<file path="src/rtl/alu_cmd_sequencer.sv">
// alu_cmd_sequencer: buffers ALU commands in a FIFO, issues them one at a time to the
// accumulator ALU, and returns each captured result through a valid/ready port.
module alu_cmd_sequencer #(
    parameter int DEPTH  = 4,
    parameter int DATA_W = 16,
    parameter int ACC_W  = 32
) (
    input  logic                     clk,
    input  logic                     reset,
    input  logic                     cmd_valid,
    output logic                     cmd_ready,
    input  logic [3:0]               cmd_op,
    input  logic [DATA_W-1:0]        cmd_a,
    input  logic [DATA_W-1:0]        cmd_b,
    input  logic [1:0]               cmd_src_b,
    input  logic [ACC_W-1:0]         acc_val,
    output logic [DATA_W-1:0]        alu_A,
    output logic [DATA_W-1:0]        alu_B,
    output logic [1:0]               alu_muxA,
    output logic [3:0]               alu_muxB,
    output logic [3:0]               alu_op,
    output logic                     rsp_valid,
    input  logic                     rsp_ready,
    output logic [ACC_W-1:0]         rsp_data,
    output logic                     rsp_err,
    output logic [$clog2(DEPTH):0]   fifo_count
);
    localparam int AW = $clog2(DEPTH);
    localparam int CW = AW + 1;

    typedef enum logic [1:0] {IDLE, ISSUE, CAPTURE, RESP} state_t;
    state_t state, state_n;

    logic [3:0]        q_op  [DEPTH];
    logic [DATA_W-1:0] q_a   [DEPTH];
    logic [DATA_W-1:0] q_b   [DEPTH];
    logic [1:0]        q_src [DEPTH];
    logic [AW-1:0]     wr_ptr, rd_ptr;
    logic [CW-1:0]     count;
    logic [3:0]        cur_op;
    logic [DATA_W-1:0] cur_a, cur_b, b_sel;
    logic [1:0]        cur_src;
    logic              sticky_err, err_pred, push, pop, issue;

    assign cmd_ready  = count < CW'(DEPTH);
    assign fifo_count = count;
    assign push       = cmd_valid && cmd_ready;
    assign pop        = state_n == ISSUE;
    assign rsp_valid  = state == RESP;

    // Source 3 is reserved and behaves like source 0 (cmd_b).
    assign b_sel    = cur_src == 2'd1 ? acc_val[DATA_W-1:0] : cur_src == 2'd2 ? '0 : cur_b;
    assign err_pred = (cur_op == 4'd1 && b_sel > cur_a) || (cur_op == 4'd3 && b_sel == '0);

    always_comb begin
        state_n = state;
        unique case (state)
            IDLE:    if (count != '0) state_n = ISSUE;
            ISSUE:   state_n = CAPTURE;
            CAPTURE: state_n = RESP;
            RESP:    if (rsp_ready) state_n = (count != '0) ? ISSUE : IDLE;
        endcase
    end

    // Reset is visible on the ALU drive immediately so the accumulator clears alongside us.
    always_comb begin
        issue    = reset && state == ISSUE;
        alu_op   = !reset ? 4'd14 : issue ? cur_op : 4'd13;
        alu_muxA = issue ? 2'b10 : 2'b01;
        alu_muxB = !issue ? 4'b0001 : cur_src == 2'd1 ? 4'b0010 : cur_src == 2'd2 ? 4'b1000 : 4'b0100;
        alu_A    = issue ? cur_a : '0;
        alu_B    = (issue && (cur_src == 2'd0 || cur_src == 2'd3)) ? cur_b : '0;
    end

    always_ff @(posedge clk) begin
        if (!reset) begin
            state      <= IDLE;
            wr_ptr     <= '0;
            rd_ptr     <= '0;
            count      <= '0;
            sticky_err <= 1'b0;
            rsp_data   <= '0;
            rsp_err    <= 1'b0;
        end else begin
            state  <= state_n;
            count  <= count + CW'(push) - CW'(pop);
            if (push) wr_ptr <= wr_ptr + AW'(1);
            if (pop) rd_ptr <= rd_ptr + AW'(1);
            if (state == ISSUE) sticky_err <= (cur_op == 4'd14) ? 1'b0 : (sticky_err | err_pred);
            if (state == CAPTURE) begin
                rsp_data <= (cur_op == 4'd14) ? '0 : acc_val;
                rsp_err  <= sticky_err;
            end
        end
    end

    always_ff @(posedge clk) begin
        if (push) begin
            q_op[wr_ptr]  <= cmd_op;
            q_a[wr_ptr]   <= cmd_a;
            q_b[wr_ptr]   <= cmd_b;
            q_src[wr_ptr] <= cmd_src_b;
        end
        if (pop) begin
            cur_op  <= q_op[rd_ptr];
            cur_a   <= q_a[rd_ptr];
            cur_b   <= q_b[rd_ptr];
            cur_src <= q_src[rd_ptr];
        end
    end
endmodule

</file>
<file path="config.mk">
export PLATFORM = asap7
export DESIGN_NAME = alu_cmd_sequencer
export DESIGN_NICKNAME = d
export VERILOG_FILES = /design/src/rtl/alu_cmd_sequencer.sv
export SDC_FILE = /design/constraint.sdc
export NUM_CORES = 1
export LEC_CHECK = 0
export BUFFER_PORTS_ARGS = -buffer_cell BUFx2_ASAP7_75t_R
export CAP_MARGIN = 40
export CORE_MARGIN = 1.2
export CORE_UTILIZATION = 60
export CORNER = BC
export CTS_CLUSTER_SIZE = 30
export DETAILED_ROUTE_END_ITERATION = 6
export HOLD_SLACK_MARGIN = 12.0
export PLACE_DENSITY = 0.81
export SLEW_MARGIN = 20
export SYNTH_ARGS = -nofsm -noshare
export SYNTH_HDL_FRONTEND = slang
export SYNTH_SLANG_ARGS = --single-unit
</file>
<file path="constraint.sdc">
# times in ps, capacitances in fF
create_clock -name clk -period 720 [get_ports clk]
set_input_delay 72 -clock clk [delete_from_list [all_inputs] [get_ports clk]]
set_output_delay 72 -clock clk [all_outputs]
set_load 0.5 [all_outputs]
</file>
# Yosys cells after proc, flatten, opt, wreduce, memory -nomap -nowiden
# Memories as Yosys holds them, arrays and structs flattened. A register that Yosys moved wholly into a read port is not among the register bits.
# Index checks and enable logic that the tools add are counted.
# W data, S select, Z words.
# classes
n_addsub,4
div,0
reduce_logical,11
mux,18
n_shift,0
eq_ne,10
mul,0
order_cmp,2
n_bitwise,1
# ops
cell,count
$mux W16,4
$mux W32,1
$mux W4,5
$gt A16 B16 Y1,1
$logic_not A16 Y1,1
$eq A2 B2 Y1 const B,4
$pmux W2 S4,1
$eq A2 B1 Y1 const B,3
$mux W2,3
$logic_and A1 B1 Y1,5
$add A2 B1 Y2 const B,2
$eq A4 B1 Y1 const B,1
$eq A4 B2 Y1 const B,1
$eq A4 B4 Y1 const B,1
$logic_not A2 Y1,2
$mux W1,4
$add A3 B1 Y3,1
$lt A3 B3 Y1 const B,1
$reduce_bool A3 Y1,1
$sub A3 B1 Y3,1
$logic_or A1 B1 Y1,2
$or A1 B1 Y1,1
# word_totals
reg_bits,43
out_inout_bits,80
mem_bits_rw,152
elab_cells,57
latchBits,0
memories,4
mem_bits_ro,0
# mem_list
memory,words,word_bits,rd,rd_clocked_by_memory_dff,wr,line_no,text
q_a,4,16,1,1,1,35,logic [DATA_W-1:0] q_a [DEPTH];
q_b,4,16,1,1,1,36,logic [DATA_W-1:0] q_b [DEPTH];
q_op,4,4,1,1,1,34,logic [3:0] q_op [DEPTH];
q_src,4,2,1,1,1,37,logic [1:0] q_src [DEPTH];

# Logic depth before layout (Yosys ltp)
# Gate-level depths: netlist of run 1.
# logic_depth
depth_word,8
ltp_mapped,11
depth_no_buf,9

# Worst setup path after synthesis of run 1
# OpenSTA, ideal clock, no wires.
# synth_timing
kind,input to output
from,input reset
to,output alu_B[10]
setup_slack_ps,470.5
path_stages,7
n_path_buf,3
required_time_ps,648.0
arrival_time_ps,177.5
cell_sequence,BUFx6f -> INVx1 -> OR3x1 -> BUFx6f -> INVx4 -> BUFx2 -> AND3x1
# synth_via
elab_chain_cells,3
# synth_lines
element,line_no,text
start: declaration,9,"input logic reset,"
$logic_and A1 B1 Y1,67,issue = reset && state == ISSUE;
via issue,43,"logic sticky_err, err_pred, push, pop, issue;"
$logic_and A1 B1 Y1,72,alu_B = (issue && (cur_src == 2'd0 || cur_src == 2'd3)) ? cur_b : '0;
$mux W16,72,
end: declaration,18,"output logic [DATA_W-1:0] alu_B,"
# The timed path passes the listed nets, and every way through them passes these cells.

# Worst setup path after layout of run 1
# layout_timing
from,input reset
to,output alu_B[1]
# layout_via
elab_chain_cells,3
# layout_lines
element,line_no
$logic_and A1 B1 Y1,67
$logic_and A1 B1 Y1,72
$mux W16,72
# Every way passes these cells.

==> flow_metrics.env, run 1 <==
export IMPL_vias=10600
export IMPL_nets=1368
export IMPL_dp_hpwl_mm=2.15
export IMPL_status="finished, final reports clean"
export IMPL_syn2layout_area_growth_pct=10.9
export IMPL_p_leak_nw=103
export IMPL_final_common_cell="DFFHQNx1"
export IMPL_die_w_um=18.5
export IMPL_synth_cell_types=38
export IMPL_slew_viol_final=0
export IMPL_final_cell_mix="232 x DFFHQNx1, 179 x NOR2x1, 173 x BUFx2, 172 x AO21x1, 85 x INVx1"
export IMPL_grt_total_usage=0.107
export IMPL_synth_seq_cells=233
export IMPL_drc=0
export IMPL_portBuffers=153
export IMPL_synth_compound_area_frac=0.236
export IMPL_ctsResizeCount=0
export IMPL_tightest_slew_ps=171
export IMPL_worstPathArrival_ps=310
export IMPL_synth_area_leader_cell="DFFHQNx1"
export IMPL_max_cap_violations=0
export IMPL_hold_viol=0
export IMPL_synth_comb_area_leader="simple AND/OR/NAND/NOR gates"
export IMPL_final_cell_area_um2=172
export IMPL_cts_inserted_buffers=27
export IMPL_core_um2=250
export IMPL_crit_family="buffers and inverters"
export IMPL_rsz0062_at_grt="no"
export IMPL_gp_congestion=0.556
export IMPL_cpPeakStageDelay_ps=69
export IMPL_finalSetupViolations=0
export IMPL_syn_nets=1254
export IMPL_cellPowerDensity_mw_per_mm2=15200
export IMPL_peakVddDrop_mv=5.90
export IMPL_clock_latency_ps=73
export IMPL_synth_area_um2=155
export IMPL_p_total_mw=2.61
export IMPL_synth_top_area_share=0.439
export IMPL_place_area_um2=164
export IMPL_drive_gt1_frac=0.302
export IMPL_synthAdderAreaFrac=0.00556
export IMPL_num_rows=58
export IMPL_cp_num_buf_inv=4
export IMPL_start_kind="input pin"
export IMPL_die_area_um2=341
export IMPL_skew_ps=5.82
export IMPL_clock_fmax_ghz=2.62
export IMPL_worstSetupPathType="input pin to primary output"
export IMPL_vias_per_cell=7.43
export IMPL_cp_max_fo=46
export IMPL_post_drt_wl_per_cell_um=2.20
export IMPL_cts_sinks=233
export IMPL_num_io_pins=154
export IMPL_synth_xor_area_frac=0.0127
export IMPL_crit_top_cell="BUFx2"
export IMPL_max_slew_margin=0.464
export IMPL_clock_path_buffers=3
export IMPL_synth_simple_area_share=0.238
export IMPL_slowest_stage="OR3x1"
export IMPL_regArea_um2=68.0
export IMPL_fin_crit_ps=382
export IMPL_cts_tree="done"
export IMPL_grt_max_degree=59
export IMPL_synth_seq_area_share=0.439
export IMPL_syn_inst=1179
export IMPL_drtAntennaViolNets=0
export IMPL_m4_length_um=379
export IMPL_start_util=0.619
export IMPL_clk_pin_slew_worst_paths_ps=12
export IMPL_dr_pass1_iters=4
export IMPL_cp_cell_sequence="BUFx2 > INVx1 > OR3x1 > INVx4 > AND3x1 > BUFx2"
export IMPL_cts_root_buf="BUFx4"
export IMPL_dp_cells=1372
export IMPL_n_fill_cell=1337
export IMPL_yosysWarnings=1
export IMPL_end_kind="primary output"
export IMPL_grt_pass1_wl_mm=4.89
export IMPL_antennaDiodeCount=0
export IMPL_dr_first_iter_drc_count=333
export IMPL_multi_input_area_um2=76.4
export IMPL_die_h_um=18.5
export IMPL_globalRoute_totalOverflow=0
export IMPL_wl_m3_mm=1.35
export IMPL_wl_mm=3.14
export IMPL_grt_pass1_vias=9605
export IMPL_finalCritPeriodShare=0.530
export IMPL_m2_length_mm=1.31
export IMPL_final_cells=1428
export IMPL_cp_required_ps=648
export IMPL_fin_setup_tns_ps=0
export IMPL_synth_avg_cell_area_um2=0.131
export IMPL_synth_area_leaders="DFFHQNx1 44%, NOR2x1 10%, AO21x1 9.7%"
export IMPL_h_tree_depth=1
export IMPL_hold_class="input pin to flip-flop"
## metrics by stage
stage,hold WS [ps],utilization,setup slack (ps)
after floorplan,39.9,-,470
after global placement,44.8,0.654,349
after detailed placement,45.7,0.657,343
after CTS,13.0,0.684,340
after global routing,12.0,0.686,326
final,15.8,0.686,338
## routing by layer
layer | track usage | share of wire | up-vias
M1 | - | - | 4204
M2 | 0.281 | 0.42 | 5577
M3 | 0.198 | 0.43 | 749
M4 | 0.0256 | 0.12 | 81
M5 | 0.0225 | 0.029 | 0
M6 | 0 | 0 | 0
M7 | 0 | 0 | -
## worst reg2reg max path: stages (launching register included)
cell	delay, ps
DFFHQNx1	52
INVx2	17
OR3x1	70
INVx4	48
NAND2x2	21
OR5x1	33
OR5x1	32
OA21x2	19
OAI21x1	5
## final cells by class
class / instances / share of cell area
clock buffers: 47 / 0.0388
multi-input cells: 770 / 0.445
inverters: 89 / 0.0232
well taps: 116 / 0.0197
repair buffers: 172 / 0.0773
flip-flops and latches: 233 / 0.396
clock inverters: 1 / 0.000424
## path summary, 6_finish.rpt
check	start	end	depth (start not counted)	slack [ps]
worst max-delay path	reset	alu_B[1]	6	338
worst min-delay path	cmd_a[2]	q_a[0][2]	2	16
worst min register to register	cur_a[8]	cur_a[8]	1	46
worst max register to register	state[1]	sticky_err	8	412
## sequential cells by signal, summed over array words and instances, names as in the netlist
signal and cells:
cur_a 16, cur_b 16, cur_op 4, cur_src 2, fifo_count 3, q_a 64, q_b 64, q_op 16
q_src 8, rd_ptr 2, rsp_data 32, rsp_err 1, state 2, sticky_err 1, wr_ptr 2
## timing repair
| action | CTS | global route |
|---|---|---|
| hold buffers | 0 | 8 |
| setup buffers | 0 | 0 |
| endpoints found under the hold margin | 0 | 13 |
## logic make-up after synthesis
family / after synthesis
AOI/OAI and AO/OA: 341
DFF: 233
and+or+nand+nor: 411
buffers and inverters: 176
adders and majority gates: 6
xor gates and xnor gates: 12
## power by group
part	total, mW	leakage, nW	internal [mW]	switching [mW]
Clock	0.395	5.57	0.227	0.169
Sequential	1.10	36.1	0.902	0.194
Combinational	1.12	61.4	0.606	0.515
Total	2.61	103	1.73	0.878
## cells in the mapped netlist
master and instances:
INVx1 86, AND5x2 1, DFFHQNx1 233, OR3x1 8
XNOR2x2 3, XOR2x2 6, BUFx6f 4, OR4x1 4
NOR2x1 181, AND3x1 23, OA21x2 10, AND4x1 22
NAND2x2 1, MAJx2 5, AO22x1 50, AOI211x1 1
AO22x2 4, INVx2 2, NAND3x1 1, AND2x4 1
XNOR2x1 1, FAx1 1, AOI21x1 33, OR2x2 16
OR5x1 2, NAND2x1 65, AND2x2 84, AO21x1 172
INVx4 1, AOI22x1 2, AND5x1 2, OAI21x1 2
OA211x2 34, AO222x2 2, BUFx2 80, BUFx3 3
AO221x1 31, XOR2x1 2
No activity file was read; power rests on OpenSTA's default activity.
==> inputs of run 2 (changes only) <==
ABC_AREA = 1   (was unset)
CORE_UTILIZATION = 53   (was 60)
PLACE_DENSITY = 0.75   (was 0.81)
clock period = 320 ps   (was 720 ps; I/O delays follow)
==> run 2 against run 1 <==
  * Wire length is 11% higher
  * Synthesized cell count is 6.6% higher
  * First-iteration DRC count is 5.7% lower
  * Combinational power grew to 3.0 times the previous value
  * Clock-buffer cell count is 3 lower
  * Non-clock buffer count is 267 higher
  * Largest cell class unchanged
  * Largest power group unchanged
==> flow_metrics.env, run 2 <==
export IMPL_status="finished, final reports clean"
export IMPL_hold_class="input pin to flip-flop"
export IMPL_n_fill_cell=1508
export IMPL_synth_top_area_share=0.429
export IMPL_slowest_stage="XOR2x2"
export IMPL_drc=0
export IMPL_nets=1711
export IMPL_syn_nets=1332
export IMPL_globalRoute_totalOverflow=0
export IMPL_max_cap_violations=0
export IMPL_portBuffers=153
export IMPL_grt_total_usage=0.107
export IMPL_worstSetupPathType="flip-flop to primary output"
export IMPL_fin_setup_tns_ps=0
export IMPL_p_leak_nw=118
export IMPL_start_util=0.541
export IMPL_gp_congestion=0.569
export IMPL_synth_cell_types=30
export IMPL_async_flop_share=0
export IMPL_final_cell_mix="425 x BUFx2, 276 x AO21x1, 232 x DFFHQNx1, 140 x NOR2x1, 114 x NAND2x1"
export IMPL_dr_pass1_iters=4
export IMPL_synth_area_um2=159
export IMPL_antennaDiodeCount=0
export IMPL_syn2layout_area_growth_pct=23.0
export IMPL_holdWs_ps=16.7
export IMPL_post_drt_wl_per_cell_um=1.96
export IMPL_synth_seq_area_share=0.429
export IMPL_worstPathArrival_ps=264
export IMPL_drtAntennaViolNets=0
export IMPL_cpPeakStageDelay_ps=56
export IMPL_num_rows=63
export IMPL_final_common_cell="BUFx2"
export IMPL_synth_avg_cell_area_um2=0.126
export IMPL_start_kind="flip-flop"
export IMPL_grt_max_degree=57
export IMPL_reg_top3="q_a: 64 flops, q_b: 64 flops, rsp_data: 32 flops"
export IMPL_clk_pin_slew_worst_paths_ps=12
export IMPL_cts_inserted_buffers=27
export IMPL_final_cells=1779
export IMPL_core_um2=293
export IMPL_rsz0062_at_grt="no"
export IMPL_dp_cells=1471
export IMPL_skew_ps=6.30
export IMPL_synth_area_leader_cell="DFFHQNx1"
export IMPL_cts_tree="done"
export IMPL_synth_flop_cell="DFFHQNx1"
export IMPL_synth_seq_cells=233
export IMPL_h_tree_depth=1
export IMPL_grt_pass1_vias=11000
export IMPL_cp_cell_sequence="XOR2x2 > INVx2 > NAND2x1 > NOR2x1 > BUFx2"
export IMPL_max_slew_margin=0.455
export IMPL_clock_path_buffers=3
export IMPL_cp_max_fo=16
export IMPL_cts_sinks=233
export IMPL_syn_inst=1257
export IMPL_hold_viol=0
export IMPL_wl_mm=3.49
export IMPL_end_kind="primary output"
export IMPL_vias=12100
export IMPL_cp_required_ps=288
export IMPL_num_io_pins=154
export IMPL_die_h_um=19.7
export IMPL_finalSetupViolations=0
export IMPL_die_w_um=19.7
export IMPL_grt_pass1_wl_mm=5.54
export IMPL_synth_area_leaders="DFFHQNx1 43%, AO21x1 15%, NOR2x1 7.7%"
export IMPL_cts_root_buf="BUFx4"
export IMPL_clock_latency_ps=75
export IMPL_synth_commonest_cells="276 x AO21x1, 233 x DFFHQNx1, 140 x NOR2x1"
export IMPL_dr_first_iter_drc_count=314
export IMPL_peakVddDrop_mv=11.8
export IMPL_vias_per_cell=6.80
export IMPL_finalCritPeriodShare=0.924
export IMPL_slew_viol_final=0
export IMPL_yosysWarnings=1
export IMPL_tightest_slew_ps=174
export IMPL_dp_hpwl_mm=2.29
export IMPL_fin_crit_ps=296
export IMPL_cellPowerDensity_mw_per_mm2=34100
export IMPL_synth_most_common_cell="AO21x1"
export IMPL_clock_fmax_ghz=3.38
export IMPL_die_area_um2=388
export IMPL_drive_gt1_frac=0.416
-- run 2: changes by cell type after synthesis, sizes merged, moves of 35 or more --
cell	before	now
AND2	85	38
NAND2	66	115
NOR2	181	142
OAI21	2	37
AO22	54	2
OA21	10	103
AO21	172	276
-- run 2: critical path, delay by kind of cell (launching register included) --
| kind | cells | cell delay (ps) |
|---|---|---|
| xor+xnor | 1 | 56 |
| buf+inv | 2 | 47 |
| flops | 1 | 51 |
| simple gates | 2 | 29 |
-- run 2: routing by layer --
layer	track usage	wire length [um]	part of all wire
M7	0	0	0
M3	0.209	1600	0.46
M5	0.0190	82	0.023
M2	0.268	1440	0.41
M6	0	0	0
M4	0.0236	373	0.11
-- run 2: kinds of logic (layout without fill, tap and decap cells) --
logic type / Yosys count / after routing / synth area share
AOI/OAI and AO/OA: 465 / 465 / 0.283
xor gates and xnor gates: 16 / 16 / 0.0164
adders and majority gates: 1 / 1 / 0.00129
buffers and inverters: 189 / 585 / 0.0703
DFF: 233 / 233 / 0.429
and+or+nand+nor: 353 / 353 / 0.201
-- run 2: path summary, 6_finish.rpt --
path	slack, ps	start	end	cells past startpoint
setup / recovery	24	cur_src[0]	alu_B[0]	5
hold / removal	17	acc_val[29]	rsp_data[29]	5
setup reg to reg	48	cur_src[0]	sticky_err	12
hold reg to reg	37	rsp_err	rsp_err	1
-- run 2: power breakdown --
group          total (mW)  internal [mW]  leakage (nW)  switching, mW
Clock               0.856          0.468          5.17          0.388
Sequential           2.48           2.09          35.3          0.394
Combinational        3.32           1.74          77.9           1.58
Total                6.66           4.29           118           2.37
-- run 2: layout make-up --
| type | instances | area [um^2] | share of cell area |
|---|---|---|---|
| multi-input combinational | 835 | 79.5 | 0.408 |
| clock inverter | 2 | 0.190 | 0.000972 |
| clock buffer | 44 | 6.12 | 0.0314 |
| sequential | 233 | 68.0 | 0.349 |
| inverter | 100 | 4.45 | 0.0228 |
| tap | 126 | 3.67 | 0.0188 |
| timing repair buffer | 439 | 33.1 | 0.170 |
-- run 2: stage by stage --
stage / setup slack [ps] / power [mW] / utilization / area (um^2)
5_1_grt: 17.2 / 6.88 / 0.665 / 195
2_1_floorplan: 85.6 / 5.29 / - / 159
3_3_place_gp: 55.1 / 5.61 / 0.577 / 169
4_1_cts: 8.44 / 6.64 / 0.664 / 195
6_report: 24.2 / 6.66 / 0.665 / 195
3_5_place_dp: 51.4 / 5.65 / 0.578 / 169
-- run 2: repair_timing --
item / CTS / global route
hold endpoints to repair: 190 / 2
hold buffers: 259 / 2
gates resized for setup: 0 / 1
setup buffers: 0 / 0
setup endpoints to repair: 0 / 1
==> inputs of run 3 (changes only) <==
MAX_ROUTING_LAYER = M5   (was unset)
REMOVE_ABC_BUFFERS = 1   (was unset)
==> run 3 against run 2 <==
  * Via count up 2.9%
  * Power is 0.45% lower
  * Die area unchanged
  * Clock-buffer cell count is 3 lower
  * Critical path type unchanged
  * Non-clock buffer count shrank 2
  * First-iteration DRC count shrank 23%
  * Clock skew down 1.8 ps
  * Cell area fell by 0.27%
  * Fmax fell by 0.71%
  * Sequential cell count unchanged
  * Register-to-register slack gained 3 ps
  * Global-route usage grew 3.9 points
==> flow_metrics.env, run 3 (synthesis results as in run 2) <==
export IMPL_status="finished, final reports clean"
export IMPL_dp_hpwl_mm=2.34
export IMPL_cts_tree="done"
export IMPL_core_um2=293
export IMPL_clock_path_buffers=3
export IMPL_final_common_cell="BUFx2"
export IMPL_reg_top3="q_a: 64 flops, q_b: 64 flops, rsp_data: 32 flops"
export IMPL_cellPowerDensity_mw_per_mm2=34100
export IMPL_vias=12400
export IMPL_p_total_mw=6.63
export IMPL_final_cell_mix="420 x BUFx2, 276 x AO21x1, 232 x DFFHQNx1, 140 x NOR2x1, 114 x NAND2x1"
export IMPL_dr_pass1_iters=4
export IMPL_cpPeakStageDelay_ps=56
export IMPL_antennaDiodeCount=0
export IMPL_clk_pin_slew_worst_paths_ps=12
export IMPL_cp_cell_sequence="XOR2x2 > INVx2 > NAND2x1 > NOR2x1 > BUFx2"
export IMPL_nets=1708
export IMPL_slowest_stage="XOR2x2"
export IMPL_hold_class="input pin to flip-flop"
export IMPL_cp_required_ps=288
export IMPL_h_tree_depth=1
export IMPL_clock_latency_ps=72
export IMPL_num_io_pins=154
export IMPL_crit_family="XOR/XNOR gates"
export IMPL_final_cell_area_um2=194
export IMPL_gp_congestion=0.625
export IMPL_worstPathArrival_ps=266
export IMPL_post_drt_wl_per_cell_um=2.09
export IMPL_grt_pass1_vias=11400
export IMPL_die_area_um2=388
export IMPL_portBuffers=153
export IMPL_dr_first_iter_drc_count=242
export IMPL_max_cap_violations=0
export IMPL_worstSetupPathType="flip-flop to primary output"
export IMPL_slew_viol_final=0
export IMPL_start_util=0.541
export IMPL_wl_mm=3.70
export IMPL_m4_length_um=356
export IMPL_post_route_util=0.664
export IMPL_max_slew_margin=0.571
export IMPL_grt_max_degree=73
export IMPL_finalSetupViolations=0
export IMPL_m2_length_mm=1.40
export IMPL_cp_max_fo=16
export IMPL_grt_pass1_wl_mm=5.74
export IMPL_cts_inserted_buffers=26
export IMPL_start_kind="flip-flop"
export IMPL_die_h_um=19.7
export IMPL_cp_num_buf_inv=2
export IMPL_drc=0
export IMPL_holdWs_ps=15.1
export IMPL_tightest_slew_ps=137
export IMPL_drive_gt1_frac=0.413
export IMPL_p_leak_nw=118
export IMPL_cts_sinks=233
export IMPL_dp_cells=1472
export IMPL_clock_fmax_ghz=3.36
export IMPL_hold_viol=0
export IMPL_vias_per_cell=7.02
export IMPL_syn2layout_area_growth_pct=22.6
export IMPL_drtAntennaViolNets=0
export IMPL_die_w_um=19.7
export IMPL_peakVddDrop_mv=10.3
export IMPL_wl_m3_mm=1.81
export IMPL_rsz0062_at_grt="no"
export IMPL_num_rows=63
export IMPL_skew_ps=4.55
export IMPL_fin_crit_ps=298
export IMPL_final_cells=1772
export IMPL_grt_total_usage=0.146
export IMPL_cts_root_buf="BUFx4"
export IMPL_finalCritPeriodShare=0.931
export IMPL_globalRoute_totalOverflow=0
export IMPL_top_layer="M5"
export IMPL_place_area_um2=170
export IMPL_end_kind="primary output"
[run 3: cell count changes in the layout (fill, tap and decap cells not counted)]
cell,previous run,this run
INVx3,1,0
BUFx2,425,420
BUFx10,1,0
BUFx6f,6,12
BUFx3,17,12
INVx6,1,0
BUFx16f,1,0
BUFx4f,5,6
[run 3: layout make-up]
| type | count | area, um^2 |
|---|---|---|
| flip-flops and latches | 233 | 68.0 |
| fillers | 1532 | 98.6 |
| clock buffers | 41 | 5.79 |
| well taps | 126 | 3.67 |
| repair buffers | 437 | 33.1 |
| multi-input cells | 835 | 79.5 |
| inverters | 100 | 4.45 |
[run 3: path summary, 6_finish.rpt]
kind	start	to	slack, ps	cells past startpoint
hold / removal	cmd_a[2]	q_a[1][2]	15	5
hold reg to reg	sticky_err	sticky_err	36	1
setup / recovery	cur_src[0]	alu_B[0]	22	5
setup reg to reg	cur_src[0]	sticky_err	51	12
[run 3: per-layer routing]
metal	GRT usage	vias up
M5	0.0238	0
M7	-	-
M3	0.236	745
M2	0.265	6675
M1	-	4902
M4	0.0172	126
M6	-	0
[run 3: timing repair]
action	CTS	global route
setup endpoints to repair	0	10
hold buffers	252	7
hold endpoints to repair	188	11
gates resized for setup	0	1
setup buffers	0	0
[run 3: worst reg2reg max path: stages (launching register included)]
cell,delay (ps)
DFFHQNx1,50
INVx1,45
NAND3x1,26
OAI21x1,19
XOR2x2,30
NOR2x1,12
NAND2x1,18
INVx1,10
NAND2x1,12
OAI21x1,9
OAI21x1,11
NAND2x1,8
AOI21x1,9
[run 3: metrics by stage]
stage	worst slack [ps]	TNS, ps
6_report	22.1	0
3_3_place_gp	54.1	0
5_1_grt	12.6	0
4_1_cts	5.04	0
2_1_floorplan	-169	-6018
3_5_place_dp	50.6	0
[run 3: where the power goes]
group / switching, mW / internal, mW
clock network: 0.374 / 0.438
logic: 1.59 / 1.75
registers: 0.393 / 2.09
